[src/rtl/kv_cache_mh.sv]
// Multi-head KV cache: token appends (valid/ready) and per-head streaming
// scans, oldest to newest. An optional ring mode overwrites the oldest token
// when the cache is full.
module kv_cache_mh #(
  parameter int MAX_SEQ_LEN = 8,
  parameter int HEAD_DIM    = 4,
  parameter int DW          = 4,
  parameter int NUM_HEADS   = 2,
  parameter int WINDOW_MODE = 0
) (
  input  logic                                          clk,
  input  logic                                          rst,
  input  logic                                          clear,
  input  logic                                          append_valid,
  output logic                                          append_ready,
  input  logic [NUM_HEADS*HEAD_DIM*DW-1:0]              append_k,
  input  logic [NUM_HEADS*HEAD_DIM*DW-1:0]              append_v,
  input  logic                                          scan_start,
  input  logic [((NUM_HEADS>1)?$clog2(NUM_HEADS):1)-1:0] scan_head,
  output logic                                          scan_busy,
  output logic                                          out_valid,
  input  logic                                          out_ready,
  output logic [HEAD_DIM*DW-1:0]                        out_k,
  output logic [HEAD_DIM*DW-1:0]                        out_v,
  output logic [$clog2(MAX_SEQ_LEN)-1:0]                out_pos,
  output logic                                          out_last,
  output logic [$clog2(MAX_SEQ_LEN):0]                  seq_len,
  output logic                                          full,
  output logic                                          overflow_err
);

  localparam int AW = $clog2(MAX_SEQ_LEN);
  localparam int HW = (NUM_HEADS > 1) ? $clog2(NUM_HEADS) : 1;
  localparam int VW = HEAD_DIM * DW;

  typedef enum logic [0:0] {IDLE, STREAM} state_t;

  state_t          state;
  logic [VW-1:0]   mem_k [MAX_SEQ_LEN][NUM_HEADS];
  logic [VW-1:0]   mem_v [MAX_SEQ_LEN][NUM_HEADS];
  logic [AW-1:0]   wr_ptr;
  logic [AW-1:0]   oldest;
  logic [AW-1:0]   base;
  logic [AW-1:0]   next_slot;
  logic [HW-1:0]   head_r;
  logic [AW:0]     len_r;
  logic            accept;

  assign full         = (seq_len == (AW+1)'(MAX_SEQ_LEN));
  assign append_ready = (state == IDLE) && !clear && !(full && (WINDOW_MODE == 0));
  assign accept       = append_valid && append_ready;
  assign scan_busy    = (state == STREAM);
  assign out_last     = out_valid && ({1'b0, out_pos} == (len_r - (AW+1)'(1)));
  // base is the oldest slot latched at scan start, so ring wrap falls out of AW-bit arithmetic
  assign next_slot    = base + out_pos + AW'(1);

  // Storage: all heads of an accepted token land in slot wr_ptr
  always_ff @(posedge clk) begin
    if (accept) begin
      for (int unsigned h = 0; h < NUM_HEADS; h++) begin
        mem_k[wr_ptr][h] <= append_k[h*VW +: VW];
        mem_v[wr_ptr][h] <= append_v[h*VW +: VW];
      end
    end
  end

  // Pointers, occupancy, error flag and the scan FSM with its output register
  always_ff @(posedge clk) begin
    if (rst || clear) begin
      state        <= IDLE;
      wr_ptr       <= '0;
      oldest       <= '0;
      base         <= '0;
      seq_len      <= '0;
      head_r       <= '0;
      len_r        <= '0;
      out_valid    <= 1'b0;
      out_pos      <= '0;
      out_k        <= '0;
      out_v        <= '0;
      overflow_err <= 1'b0;
    end else begin
      if (accept) begin
        wr_ptr <= wr_ptr + AW'(1);
        if (!full) seq_len <= seq_len + (AW+1)'(1);
        else       oldest  <= oldest + AW'(1);
      end
      if (append_valid && full && (WINDOW_MODE == 0)) overflow_err <= 1'b1;

      case (state)
        IDLE: begin
          // Reads the pre-append oldest slot: a same-cycle append is excluded
          if (scan_start && (seq_len != '0)) begin
            state     <= STREAM;
            head_r    <= scan_head;
            len_r     <= seq_len;
            base      <= oldest;
            out_k     <= mem_k[oldest][scan_head];
            out_v     <= mem_v[oldest][scan_head];
            out_pos   <= '0;
            out_valid <= 1'b1;
          end
        end
        STREAM: begin
          if (out_valid && out_ready) begin
            if (out_last) begin
              state     <= IDLE;
              out_valid <= 1'b0;
            end else begin
              out_pos <= out_pos + AW'(1);
              out_k   <= mem_k[next_slot][head_r];
              out_v   <= mem_v[next_slot][head_r];
            end
          end
        end
        default: state <= IDLE;
      endcase
    end
  end

endmodule
[config.mk]
export PLATFORM = ihp-sg13g2
export DESIGN_NAME = kv_cache_mh
export DESIGN_NICKNAME = d
export VERILOG_FILES = /design/src/rtl/kv_cache_mh.sv
export SDC_FILE = /design/constraint.sdc
export NUM_CORES = 1
export LEC_CHECK = 0
export BUFFER_PORTS_ARGS = -buffer_cell sg13g2_buf_4
export CAP_MARGIN = 25
export CORE_UTILIZATION = 65
export CTS_BUF_LIST = sg13g2_buf_8 sg13g2_buf_16
export CTS_CLUSTER_DIAMETER = 50
export CTS_CLUSTER_SIZE = 5
export DETAILED_ROUTE_END_ITERATION = 8
export HOLD_SLACK_MARGIN = 0.08
export PLACE_DENSITY_LB_ADDON = 0.08
export SETUP_SLACK_MARGIN = 0.4
export SYNTH_ARGS = -nofsm -noshare
export SYNTH_HDL_FRONTEND = slang
export SYNTH_SLANG_ARGS = --single-unit
[constraint.sdc]
create_clock -name clk -period 3.4 [get_ports clk]
set_input_delay 0.34 -clock clk [delete_from_list [all_inputs] [get_ports clk]]
set_output_delay 0.34 -clock clk [all_outputs]
set_load 0.01 [all_outputs]
==> insert_results.sql, run 1 <==
INSERT INTO impl_metrics (metric_group, metric, value, unit) VALUES
('placement', 'routabilityCongestion', '0.481', ''),
('status', 'run_status', 'complete, but fails checks', ''),
('timing', 'finalSetupViolations', '0', ''),
('setup_path', 'timing.critical_path.slowest_cell_delay', '0.31', 'ns'),
('finish', 'layout_common_cells', 'mux2_1 (772), dfrbpq_1 (562), tiehi (562)', ''),
('clocking', 'cts.repair.resized', '0', ''),
('die', 'design.die.area', '98900', 'um2'),
('setup_path', 'timing.critical_path.required', '3.65', 'ns'),
('timing', 'timing.final.hold_violations', '0', ''),
('die', 'fp-row-count', '73', ''),
('timing', 'finalWorstSetupSlack', '1.14', 'ns'),
('detailed_routing', 'route.final.wire_length', '103', 'mm'),
('clocking', 'cts_hold_buffers', '0', ''),
('clocking', 'cts-htree-levels', '5', ''),
('status', 'failed_checks', 'max-fanout violations', ''),
('min_path', 'holdCritPathClass', 'in -> reg', ''),
('global_route', 'globalRoute.totalOverflow', '0', ''),
('clocking', 'cts_max_path_buffers', '4', ''),
('power', 'power.density', '328', 'nW/um2'),
('power', 'switchingPower', '3310', 'uW'),
('timing', 'drv_slew', '0', ''),
('setup_path', 'worstSetupStartpointType', 'register', ''),
('finish', 'layout.nets', '3087', ''),
('finish', 'antenna_cells', '0', ''),
('setup_path', 'critical_path.slowest_cell', 'buf_1', ''),
('global_route', 'grt_first_pass_wirelength', '155', 'mm'),
('power', 'switching_share', '0.159', ''),
('power', 'power.internal', '17600', 'uW'),
('detailed_routing', 'drc', '0', ''),
('clocking', 'cts-buffers-inserted', '167', ''),
('die', 'tapcell.inserted', '0', ''),
('timing', 'timing.slew.headroom', '0.587', ''),
('logic_synthesis', 'synth.yosys.warnings', '1', ''),
('global_route', 'grt_start_max_net_pins', '17', ''),
('setup_path', 'setup.worst_path.class', 'reg -> reg', ''),
('logic_synthesis', 'seq_area_frac_synth', '0.542', ''),
('detailed_routing', 'wire_per_inst', '33.9', 'um'),
('global_route', 'antenna_found_initial', '0', ''),
('setup_path', 'worstPathArrival', '2.52', 'ns'),
('power', 'sequentialPowerShare', '0.460', ''),
('detailed_routing', 'ant_nets', '0', ''),
('timing', 'pins_over_their_fanout_limit', '1', ''),
('die', 'floorplan.core_area', '77000', 'um2'),
('finish', 'final_area', '63600', 'um2'),
('die', 'dieHeight', '315', 'um'),
('power', 'total_power', '20900', 'uW'),
('clocking', 'cts_root_buffer', 'buf_16', ''),
('detailed_routing', 'vias_per_cell', '6.22', ''),
('placement', 'placedInstanceArea', '55500', 'um2'),
('logic_synthesis', 'yosysUniqueCellTypes', '33', ''),
('die', 'pin_count', '116', ''),
('clocking', 'clk_latency_worst_skew_pair', '0.38', 'ns'),
('die', 'die-width', '315', 'um'),
('placement', 'post-place-ws', '1.04', 'ns'),
('logic_synthesis', 'postSynth.topFlopCell', 'dfrbpq_1', ''),
('power', 'power.share.clock', '0.497', ''),
('placement', 'placement.io_buffers', '115', ''),
('timing', 'grt_setup_unrepaired', 'false', ''),
('setup_path', 'crit_path_max_fanout', '8', ''),
('timing', 'period_minus_slack', '2.26', 'ns'),
('setup_path', 'critPathCaptureType', 'register', ''),
('detailed_routing', 'first_iter_violations', '1143', ''),
('finish', 'layout.cells.most_common', 'mux2_1', ''),
('power', 'p_leak', '1.42', 'uW'),
('detailed_routing', 'vias', '18917', ''),
('logic_synthesis', 'synth.top_cells.by_area', 'dfrbpq_1 (54%), mux2_1 (28%), o21ai_1 (2.5%)', ''),
('logic_synthesis', 'number_of_flip_flops_and_latches_in_the_synthesized_netlist', '562', ''),
('setup_path', 'critPathMostFrequentCell', 'buf_1', ''),
('clocking', 'clock_transition_time_at_the_flip_flop_clock_pins_of_the_worst_setup_and_hold_paths', '0.02', 'ns'),
('logic_synthesis', 'synth_area', '50800', 'um2'),
('die', 'starting_density', '0.660', '');
logic make-up after synthesis:
group | synth area share
xor+xnor | 0.00257
mux | 0.300
simple gates | 0.0545
buf+inv | 0.0563
flops | 0.542
compound gates | 0.0447
other cells | 0.000143
critical path, delay by kind of cell (launching register included):
| kind | cells | cell delay (ns) |
|---|---|---|
| buf+inv | 4 | 1.18 |
| compound gates | 4 | 0.36 |
| mux | 1 | 0.30 |
| flops | 1 | 0.29 |
stage by stage:
stage | std cells | hold slack (ns) | util
after CTS | 3041 | 0.122 | 0.827
final | 3041 | 0.168 | 0.827
after global placement | 2847 | 0.279 | 0.721
after global routing | 3041 | 0.131 | 0.827
after detailed placement | 2847 | 0.285 | 0.721
after floorplan | 2743 | 0.287 | -
cell usage after synthesis (6+ instances only):
cell	n
mux2_1	772
dfrbpq_1	562
o21ai_1	142
buf_1	126
nand2_1	95
nand3_1	73
nor2_1	57
buf_2	49
nand2b_1	47
a221oi_1	42
or2_1	33
buf_4	32
mux4_1	32
a21oi_1	30
buf_8	30
and2_1	10
inv_1	8
buf_16	6
registers in the layout, summed over array words and instances, names as in the netlist:
register	count
len_r	4
overflow_err	1
mem_v	256
head_r	1
scan_busy	1
out_pos	3
mem_k	256
out_v	16
seq_len	4
wr_ptr	3
out_k	16
out_valid	1
routing by layer:
layer / GRT usage / up-vias / wire length, um
Metal4: 0.00749 / 11 / 4690
Metal5: 0 / - / 74
Metal1: - / 9383 / -
Metal2: 0.337 / 8939 / 54100
Metal3: 0.209 / 584 / 44200
power groups by stage:
| stage | clock network [uW] | registers (uW) | logic (uW) |
|---|---|---|---|
| 5_1_grt | 10600 | 9640 | 967 |
| 3_5_place_dp | 0 | 9670 | 857 |
| 6_report | 10400 | 9610 | 892 |
| 3_3_place_gp | 0 | 9650 | 842 |
| 2_1_floorplan | 0 | 9590 | 694 |
| 4_1_cts | 10400 | 9610 | 873 |
final cells by class:
class / instances / area, um2
sequential: 562 / 27500
multi-input combinational: 1366 / 20400
fill: 2464 / 13300
clock buffer: 180 / 8100
tie: 562 / 4080
timing repair buffer: 347 / 3400
clock inverter: 14 / 79.8
inverter: 10 / 58.1
worst paths after layout:
check,slack [ns],from,cells after the start,endpoint
hold reg to reg,0.29,overflow_err,2,overflow_err
setup reg to reg,1.14,out_pos[2],9,out_v[7]
setup / recovery,1.14,out_pos[2],9,out_v[7]
hold / removal,0.17,append_valid,3,overflow_err
No activity file was read; power rests on OpenSTA's default activity.
==> inputs of run 2 (changes only) <==
- ABC_AREA: not set -> 1
- CORE_UTILIZATION: 65 -> 61
- clock period: 3.4 -> 2.2 ns (I/O delays scaled with it)
==> run 2 against run 1 <==
Compared with the run above: the run still ends with max-fanout violations unresolved; critical endpoint is now out_v[1]; die area grew 9.3%; via count rose by 40%; critical path depth is 5 higher; register-to-register slack lost 0.61 ns; cell area grew 3.6%; cell count is 47% higher; fmax grew 35%.
==> insert_results.sql, run 2 <==
INSERT INTO impl_metrics (metric_group, metric, value, unit) VALUES
('status', 'run_status', 'complete, but fails checks', ''),
('status', 'failed_checks', 'max-fanout violations', ''),
('power', 'p_leak', '1.71', 'uW'),
('setup_path', 'worstPathCellList', 'buf_4 -> nand2_2 -> nand2_2 -> nand2_2 -> buf_8 -> buf_2 -> buf_4 -> nand2b_1 -> a21oi_1 -> o21ai_1 -> nand3_1 -> nand2_1 -> nand2_1 -> a21oi_1', ''),
('finish', 'layout.cells.most_common', 'nand2_1', ''),
('logic_synthesis', 'yosys.area.top_type_share', '0.523', ''),
('clocking', 'clk_latency_worst_skew_pair', '0.40', 'ns'),
('timing', 'max_slew.worst_pin.slew', '0.466', 'ns'),
('min_path', 'hold_depth', '3', ''),
('die', 'pin_count', '116', ''),
('timing', 'timing.final.hold_violations', '0', ''),
('logic_synthesis', 'yosysUniqueCellTypes', '30', ''),
('logic_synthesis', 'synthesis.instances', '3386', ''),
('finish', 'layout-drive-gt1-share', '0.0976', ''),
('logic_synthesis', 'synth_area', '52700', 'um2'),
('setup_path', 'critPathMostFrequentCell', 'nand2_2', ''),
('min_path', 'holdCritPathClass', 'in -> reg', ''),
('clocking', 'cts_max_path_buffers', '4', ''),
('global_route', 'globalRoute.totalOverflow', '0', ''),
('finish', 'layout.nets', '4502', ''),
('detailed_routing', 'vias', '26559', ''),
('placement', 'placement.io_buffers', '115', ''),
('placement', 'routabilityCongestion', '0.485', ''),
('timing', 'finalSetupViolations', '0', ''),
('die', 'dieHeight', '329', 'um'),
('finish', 'antenna_cells', '0', ''),
('timing', 'period_minus_slack', '1.68', 'ns'),
('setup_path', 'worstSetupStartpointType', 'register', ''),
('die', 'floorplan.core_area', '85400', 'um2'),
('setup_path', 'worstPathArrival', '1.94', 'ns'),
('logic_synthesis', 'synth.most_common_cell', 'nand2_1', ''),
('detailed_routing', 'drc', '0', ''),
('power', 'max-vdd-ir-drop', '16.8', 'mV'),
('placement', 'place.detailed.hpwl', '89.7', 'mm'),
('global_route', 'globalRouteTotalUtil', '0.147', ''),
('timing', 'grt_setup_unrepaired', 'true', ''),
('global_route', 'antenna_found_initial', '0', ''),
('clocking', 'cts-htree-levels', '5', ''),
('finish', 'area_growth_syn_to_layout', '25.3', '%'),
('logic_synthesis', 'avgSynthCellArea', '15.6', 'um2'),
('logic_synthesis', 'postSynth.topFlopCell', 'dfrbpq_1', ''),
('die', 'design.die.area', '108000', 'um2'),
('setup_path', 'crit_path_max_fanout', '8', ''),
('setup_path', 'timing.critical_path.slowest_cell_delay', '0.20', 'ns'),
('timing', 'hold_slack', '0.155', 'ns'),
('die', 'die-width', '329', 'um'),
('detailed_routing', 'first_iter_violations', '2047', ''),
('detailed_routing', 'route.final.wire_length', '123', 'mm'),
('detailed_routing', 'vias_per_cell', '5.96', ''),
('logic_synthesis', 'number_of_flip_flops_and_latches_in_the_synthesized_netlist', '562', ''),
('logic_synthesis', 'synth.yosys.warnings', '1', ''),
('clocking', 'tritoncts_clock_tree', 'done', ''),
('setup_path', 'critPathCaptureType', 'register', ''),
('timing', 'timing.final.crit_share', '0.762', ''),
('setup_path', 'setup.worst_path.class', 'reg -> reg', ''),
('clocking', 'clock-sinks', '562', ''),
('power', 'power.density', '484', 'nW/um2'),
('logic_synthesis', 'seq_area_frac_synth', '0.523', ''),
('detailed_routing', 'dr.pass1.iters', '4', ''),
('setup_path', 'worstRegToRegCells', '14', ''),
('die', 'fp-row-count', '77', ''),
('logic_synthesis', 'synth.top_cells.by_area', 'dfrbpq_1 (52%), o21ai_1 (12%), nand2_1 (10%)', ''),
('finish', 'layout_top_registers', 'mem_k: 256 flops, mem_v: 256 flops', ''),
('detailed_routing', 'wire_per_inst', '27.5', 'um'),
('logic_synthesis', 'ys_top_cells_by_count', 'nand2_1 (745), o21ai_1 (716), dfrbpq_1 (562), nor2_1 (263), inv_1 (245)', ''),
('global_route', 'grt_pass1_vias', '25578', ''),
('setup_path', 'timing.critical_path.required', '2.47', 'ns'),
('setup_path', 'critical_path.slowest_cell', 'dfrbpq_2', ''),
('die', 'tapcell.inserted', '0', ''),
('timing', 'fin_worst_skew', '0.0112', 'ns'),
('logic_synthesis', 'synthDominantAreaCellType', 'dfrbpq_1', ''),
('finish', 'layout_common_cells', 'nand2_1 (744), o21ai_1 (716), tiehi (562)', ''),
('global_route', 'grt_start_max_net_pins', '17', ''),
('timing', 'setup-tns-final', '0', 'ns'),
('timing', 'achievable-frequency', '0.596', 'GHz'),
('detailed_routing', 'ant_nets', '0', ''),
('global_route', 'grt_first_pass_wirelength', '186', 'mm'),
('timing', 'pins_over_their_fanout_limit', '1', ''),
('job', 'cap_viol_max_count', '0', ''),
('clocking', 'cts_root_buffer', 'buf_16', ''),
('timing', 'timing.slew.headroom', '0.814', ''),
('timing', 'drv_slew', '0', ''),
('die', 'starting_density', '0.617', ''),
('clocking', 'cts-buffers-inserted', '166', ''),
('clocking', 'clock_transition_time_at_the_flip_flop_clock_pins_of_the_worst_setup_and_hold_paths', '0.02', 'ns');
[run 2: changes by cell type in the layout (fill, tap and decap cells not counted), moves of 103 or more]
cell,delta
mux2_1,-772
nand2_1,+649
o21ai_1,+574
inv_1,+235
nor2_1,+205
a21oi_1,+203
buf_1,+132
nand2b_1,+103
[run 2: critical path: cells and delay by family, from the launching register on]
| family | cells | cell delay [ns] |
|---|---|---|
| compound gates | 3 | 0.23 |
| buf+inv | 4 | 0.48 |
| flops | 1 | 0.20 |
| simple gates | 7 | 0.63 |
[run 2: layout make-up]
type                            count  area [um2]
Sequential cell                   562       27500
Fill cell                        3582       19400
Multi-Input combinational cell   2315       19300
Clock buffer                      177        8030
Timing Repair Buffer              575        5570
Tie cell                          562        4080
Inverter                          249        1370
Clock inverter                     17         103
[run 2: logic make-up after synthesis]
family                    after synthesis  synth area share
buffers and inverters                 508             0.111
DFF                                   562             0.523
other                                   1          0.000138
and+or+nand+nor                      1358             0.200
xor gates and xnor gates                1          0.000276
AOI/OAI and AO/OA                     956             0.165
[run 2: per-layer routing]
metal / vias to the layer above / wire length [um] / GRT usage
Metal5: - / 139 / 0
Metal4: 24 / 8650 / 0.00452
Metal3: 1245 / 53200 / 0.231
Metal2: 12255 / 60600 / 0.366
Metal1: 13035 / - / -
[run 2: worst paths after layout]
path / startpoint / endpoint / slack (ns)
worst max-delay path: out_pos[1] / out_v[1] / 0.52
worst min-delay path: append_k[15] / mem_k[6][31] / 0.16
worst max register to register: out_pos[1] / out_v[1] / 0.52
worst min register to register: mem_k[5][13] / mem_k[5][13] / 0.29
[run 2: stage by stage]
stage	area [um2]	worst slack [ns]	power, uW	cells	utilization
after floorplan	56700	0.909	15500	3947	-
after global placement	57200	0.117	15900	4225	0.670
after detailed placement	57200	0.0917	15900	4225	0.670
after CTS	65500	0.402	31800	4432	0.768
after global routing	66000	0.379	32500	4457	0.773
final	66000	0.523	31900	4457	0.773
[run 2: repair_timing]
action,in CTS,in global routing
hold endpoints to repair,2,0
setup endpoints to repair,82,256
setup buffers,11,25
gates resized for setup,25,64
pin swaps,5,11
hold buffers,2,0
[run 2: where the power goes]
| part | internal, uW | total (uW) | switching, uW |
|---|---|---|---|
| clock | 11700 | 16000 | 4290 |
| sequential | 14500 | 14700 | 217 |
| combinational | 435 | 1210 | 774 |
| total | 26600 | 31900 | 5280 |
==> inputs of run 3 (changes only) <==
- CORE_UTILIZATION: 61 -> 55
- clock period: 2.2 -> 1.5 ns (I/O delays scaled with it)
==> run 3 against run 2 <==
Compared with the run above: the run ends with max-fanout violations, negative setup slack unresolved; sequential share of layout area shrank 7.6 points; critical path depth fell by 2; cell area up 22%; non-clock buffer count increased by 222; critical path type unchanged; sequential power rose by 47%.
==> insert_results.sql, run 3 (same netlist as run 2, synthesis figures left out) <==
INSERT INTO impl_metrics (metric_group, metric, value, unit) VALUES
('timing', 'pins_over_their_fanout_limit', '1', ''),
('detailed_routing', 'wire_per_inst', '33.4', 'um'),
('placement', 'routabilityCongestion', '0.475', ''),
('placement', 'place.detailed.hpwl', '91.9', 'mm'),
('setup_path', 'r2r_start', 'out_pos[1]', ''),
('power', 'comb_power_share', '0.049', ''),
('timing', 'timing.final.crit_share', '1.12', ''),
('global_route', 'grt_pass1_vias', '27182', ''),
('finish', 'layout_top_registers', 'mem_k: 256 flops, mem_v: 256 flops', ''),
('detailed_routing', 'route.final.wire_length', '157', 'mm'),
('die', 'starting_density', '0.556', ''),
('min_path', 'holdCritPathClass', 'in -> reg', ''),
('clocking', 'clock_transition_time_at_the_flip_flop_clock_pins_of_the_worst_setup_and_hold_paths', '0.02', 'ns'),
('timing', 'fin_worst_skew', '0.0105', 'ns'),
('placement', 'placedInstanceArea', '59300', 'um2'),
('setup_path', 'worstReg2RegEnd', 'out_v[10]', ''),
('setup_path', 'regToRegSetupSlack', '-0.18', 'ns'),
('placement', 'post-place-ws', '-0.0900', 'ns'),
('setup_path', 'worstPathCellList', 'buf_2 -> buf_8 -> buf_1 -> inv_1 -> buf_1 -> a21oi_1 -> a21oi_1 -> nand2_1 -> nand3_1 -> nand3_1 -> nand2_2 -> a21oi_2', ''),
('clocking', 'cts-buffers-inserted', '168', ''),
('setup_path', 'crit_start', 'out_pos[1]', ''),
('status', 'failed_checks', 'max-fanout violations, negative setup slack', ''),
('detailed_routing', 'first_iter_violations', '2967', ''),
('timing', 'drv_slew', '0', ''),
('detailed_routing', 'detail_route.wirelength.metal2', '78.7', 'mm'),
('min_path', 'hp-start', 'append_k[28]', ''),
('finish', 'final_area', '80600', 'um2'),
('finish', 'total_of_fill_cells_in_the_finished_design', '2705', ''),
('clocking', 'cts-htree-levels', '5', ''),
('clocking', 'tritoncts_clock_tree', 'done', ''),
('power', 'total_power', '48000', 'uW'),
('finish', 'layout.cells.most_common', 'o21ai_1', ''),
('detailed_routing', 'dr.pass1.iters', '5', ''),
('status', 'run_status', 'complete, but fails checks', ''),
('finish', 'layout-drive-gt1-share', '0.232', ''),
('global_route', 'grt_first_pass_wirelength', '203', 'mm'),
('power', 'sequentialPowerShare', '0.451', ''),
('timing', 'timing.slew.headroom', '0.860', ''),
('power', 'power.share.clock', '0.500', ''),
('power', 'switchingPower', '8420', 'uW'),
('power', 'power.density', '596', 'nW/um2'),
('timing', 'timing.final.hold_violations', '0', ''),
('clocking', 'cts_max_path_buffers', '4', ''),
('global_route', 'antenna_found_initial', '0', ''),
('global_route', 'globalRouteTotalUtil', '0.147', ''),
('finish', 'layout_common_cells', 'o21ai_1 (716), tiehi (562), dfrbpq_1 (557)', ''),
('setup_path', 'worstSetupStartpointType', 'register', ''),
('power', 'power.internal', '39600', 'uW'),
('detailed_routing', 'ant_nets', '0', ''),
('clocking', 'clk_latency_worst_skew_pair', '0.40', 'ns'),
('setup_path', 'crit_path_max_fanout', '6', ''),
('detailed_routing', 'vias', '29902', ''),
('finish', 'layout.nets', '4726', ''),
('die', 'pin_count', '116', ''),
('die', 'die-width', '344', 'um'),
('timing', 'period_minus_slack', '1.68', 'ns'),
('clocking', 'clock-sinks', '562', ''),
('detailed_routing', 'metal3RoutedLength', '62.3', 'mm'),
('setup_path', 'critPathCaptureType', 'register', ''),
('setup_path', 'timing.critical_path.slowest_cell_delay', '0.22', 'ns'),
('timing', 'hold_slack', '0.126', 'ns'),
('die', 'design.die.area', '119000', 'um2'),
('detailed_routing', 'metal4_wirelength_from_detailed_routing', '15.5', 'mm'),
('global_route', 'grt_start_max_net_pins', '17', ''),
('setup_path', 'worstPathArrival', '1.94', 'ns'),
('detailed_routing', 'drc', '0', ''),
('timing', 'finalWorstSetupSlack', '-0.177', 'ns'),
('setup_path', 'timing.critical_path.required', '1.77', 'ns'),
('global_route', 'globalRoute.totalOverflow', '0', ''),
('die', 'fp-row-count', '81', ''),
('clocking', 'cts_root_buffer', 'buf_16', ''),
('timing', 'finalSetupViolations', '36', ''),
('min_path', 'whs_endpoint', 'mem_k[1][12]', ''),
('die', 'floorplan.core_area', '94600', 'um2'),
('die', 'tapcell.inserted', '0', ''),
('timing', 'achievable-frequency', '0.596', 'GHz'),
('setup_path', 'critical_path.slowest_cell', 'dfrbpq_2', ''),
('setup_path', 'worstRegToRegCells', '12', ''),
('timing', 'max_slew.worst_pin.slew', '0.352', 'ns'),
('placement', 'placement.io_buffers', '115', ''),
('power', 'switching_share', '0.175', ''),
('finish', 'area_growth_syn_to_layout', '53.1', '%'),
('finish', 'antenna_cells', '0', ''),
('timing', 'grt_setup_unrepaired', 'true', ''),
('die', 'dieHeight', '344', 'um'),
('power', 'max-vdd-ir-drop', '14.0', 'mV'),
('min_path', 'hold_depth', '3', ''),
('detailed_routing', 'vias_per_cell', '6.38', ''),
('job', 'cap_viol_max_count', '0', ''),
('setup_path', 'setup.worst_path.class', 'reg -> reg', ''),
('power', 'p_leak', '1.87', 'uW');
==> run 3: cell types whose count changed in the layout (fill, tap and decap cells not counted), sizes merged <==
cell	before	now
inv	266	272
dlygate4sd3	2	51
buf	750	927
==> run 3: routing by layer <==
metal,vias to the layer above,GRT usage,part of all wire
Metal1,13558,-,-
Metal2,14335,0.365,0.50
Metal3,1982,0.229,0.40
Metal4,27,0.00773,0.099
Metal5,-,0.000145,0.0020
==> run 3: final cells by class <==
class,count,area (um2),share of cell area
Sequential cell,562,27500,0.342
Multi-Input combinational cell,2315,20400,0.253
Timing Repair Buffer,797,19000,0.235
Clock buffer,181,8120,0.101
Tie cell,562,4080,0.0506
Inverter,249,1410,0.0175
Clock inverter,23,132,0.00164
==> run 3: worst max-delay path by stage <==
stage                    to  slack (ns)  depth (start not counted)
2_1_floorplan   mem_k[3][0]        0.22                         11
3_3_place_gp       out_k[4]       -0.03                         11
3_5_place_dp   mem_k[1][19]       -0.09                         13
4_1_cts            out_v[8]       -0.01                         13
5_1_grt           out_v[10]       -0.25                         14
6_report          out_v[10]       -0.18                         12
==> run 3: worst max-delay path: cells and delay by family (launching register included) <==
family | cells | cell delay (ns)
flip-flops | 1 | 0.22
AND/OR/NAND/NOR | 4 | 0.38
buffers and inverters | 5 | 0.66
AO/OA/AOI/OAI | 3 | 0.30
==> run 3: repair_timing <==
item / in CTS / in global routing
setup endpoints to repair: 560 / 567
setup buffers: 94 / 78
hold endpoints to repair: 287 / 4
resized for setup: 548 / 525
hold buffers: 48 / 3
cloned: 0 / 0
pin swaps: 76 / 43
==> run 3: power by group through the flow <==
stage / Combinational, uW / Clock [uW] / Sequential [uW]
CTS: 1930 / 23700 / 21600
global placement: 1670 / 0 / 21700
floorplan: 1280 / 0 / 21600
detailed placement: 1710 / 0 / 21700
finish: 2350 / 24000 / 21600
global route: 2560 / 24600 / 21700
==> run 3: metrics by stage <==
step,setup TNS [ns],instances,utilization
3_3_place_gp,-0.0495,4261,0.626
3_5_place_dp,-0.855,4262,0.626
2_1_floorplan,0,3947,-
5_1_grt,-13.67,4689,0.852
4_1_cts,-0.0193,4608,0.788
6_report,-4.01,4689,0.852
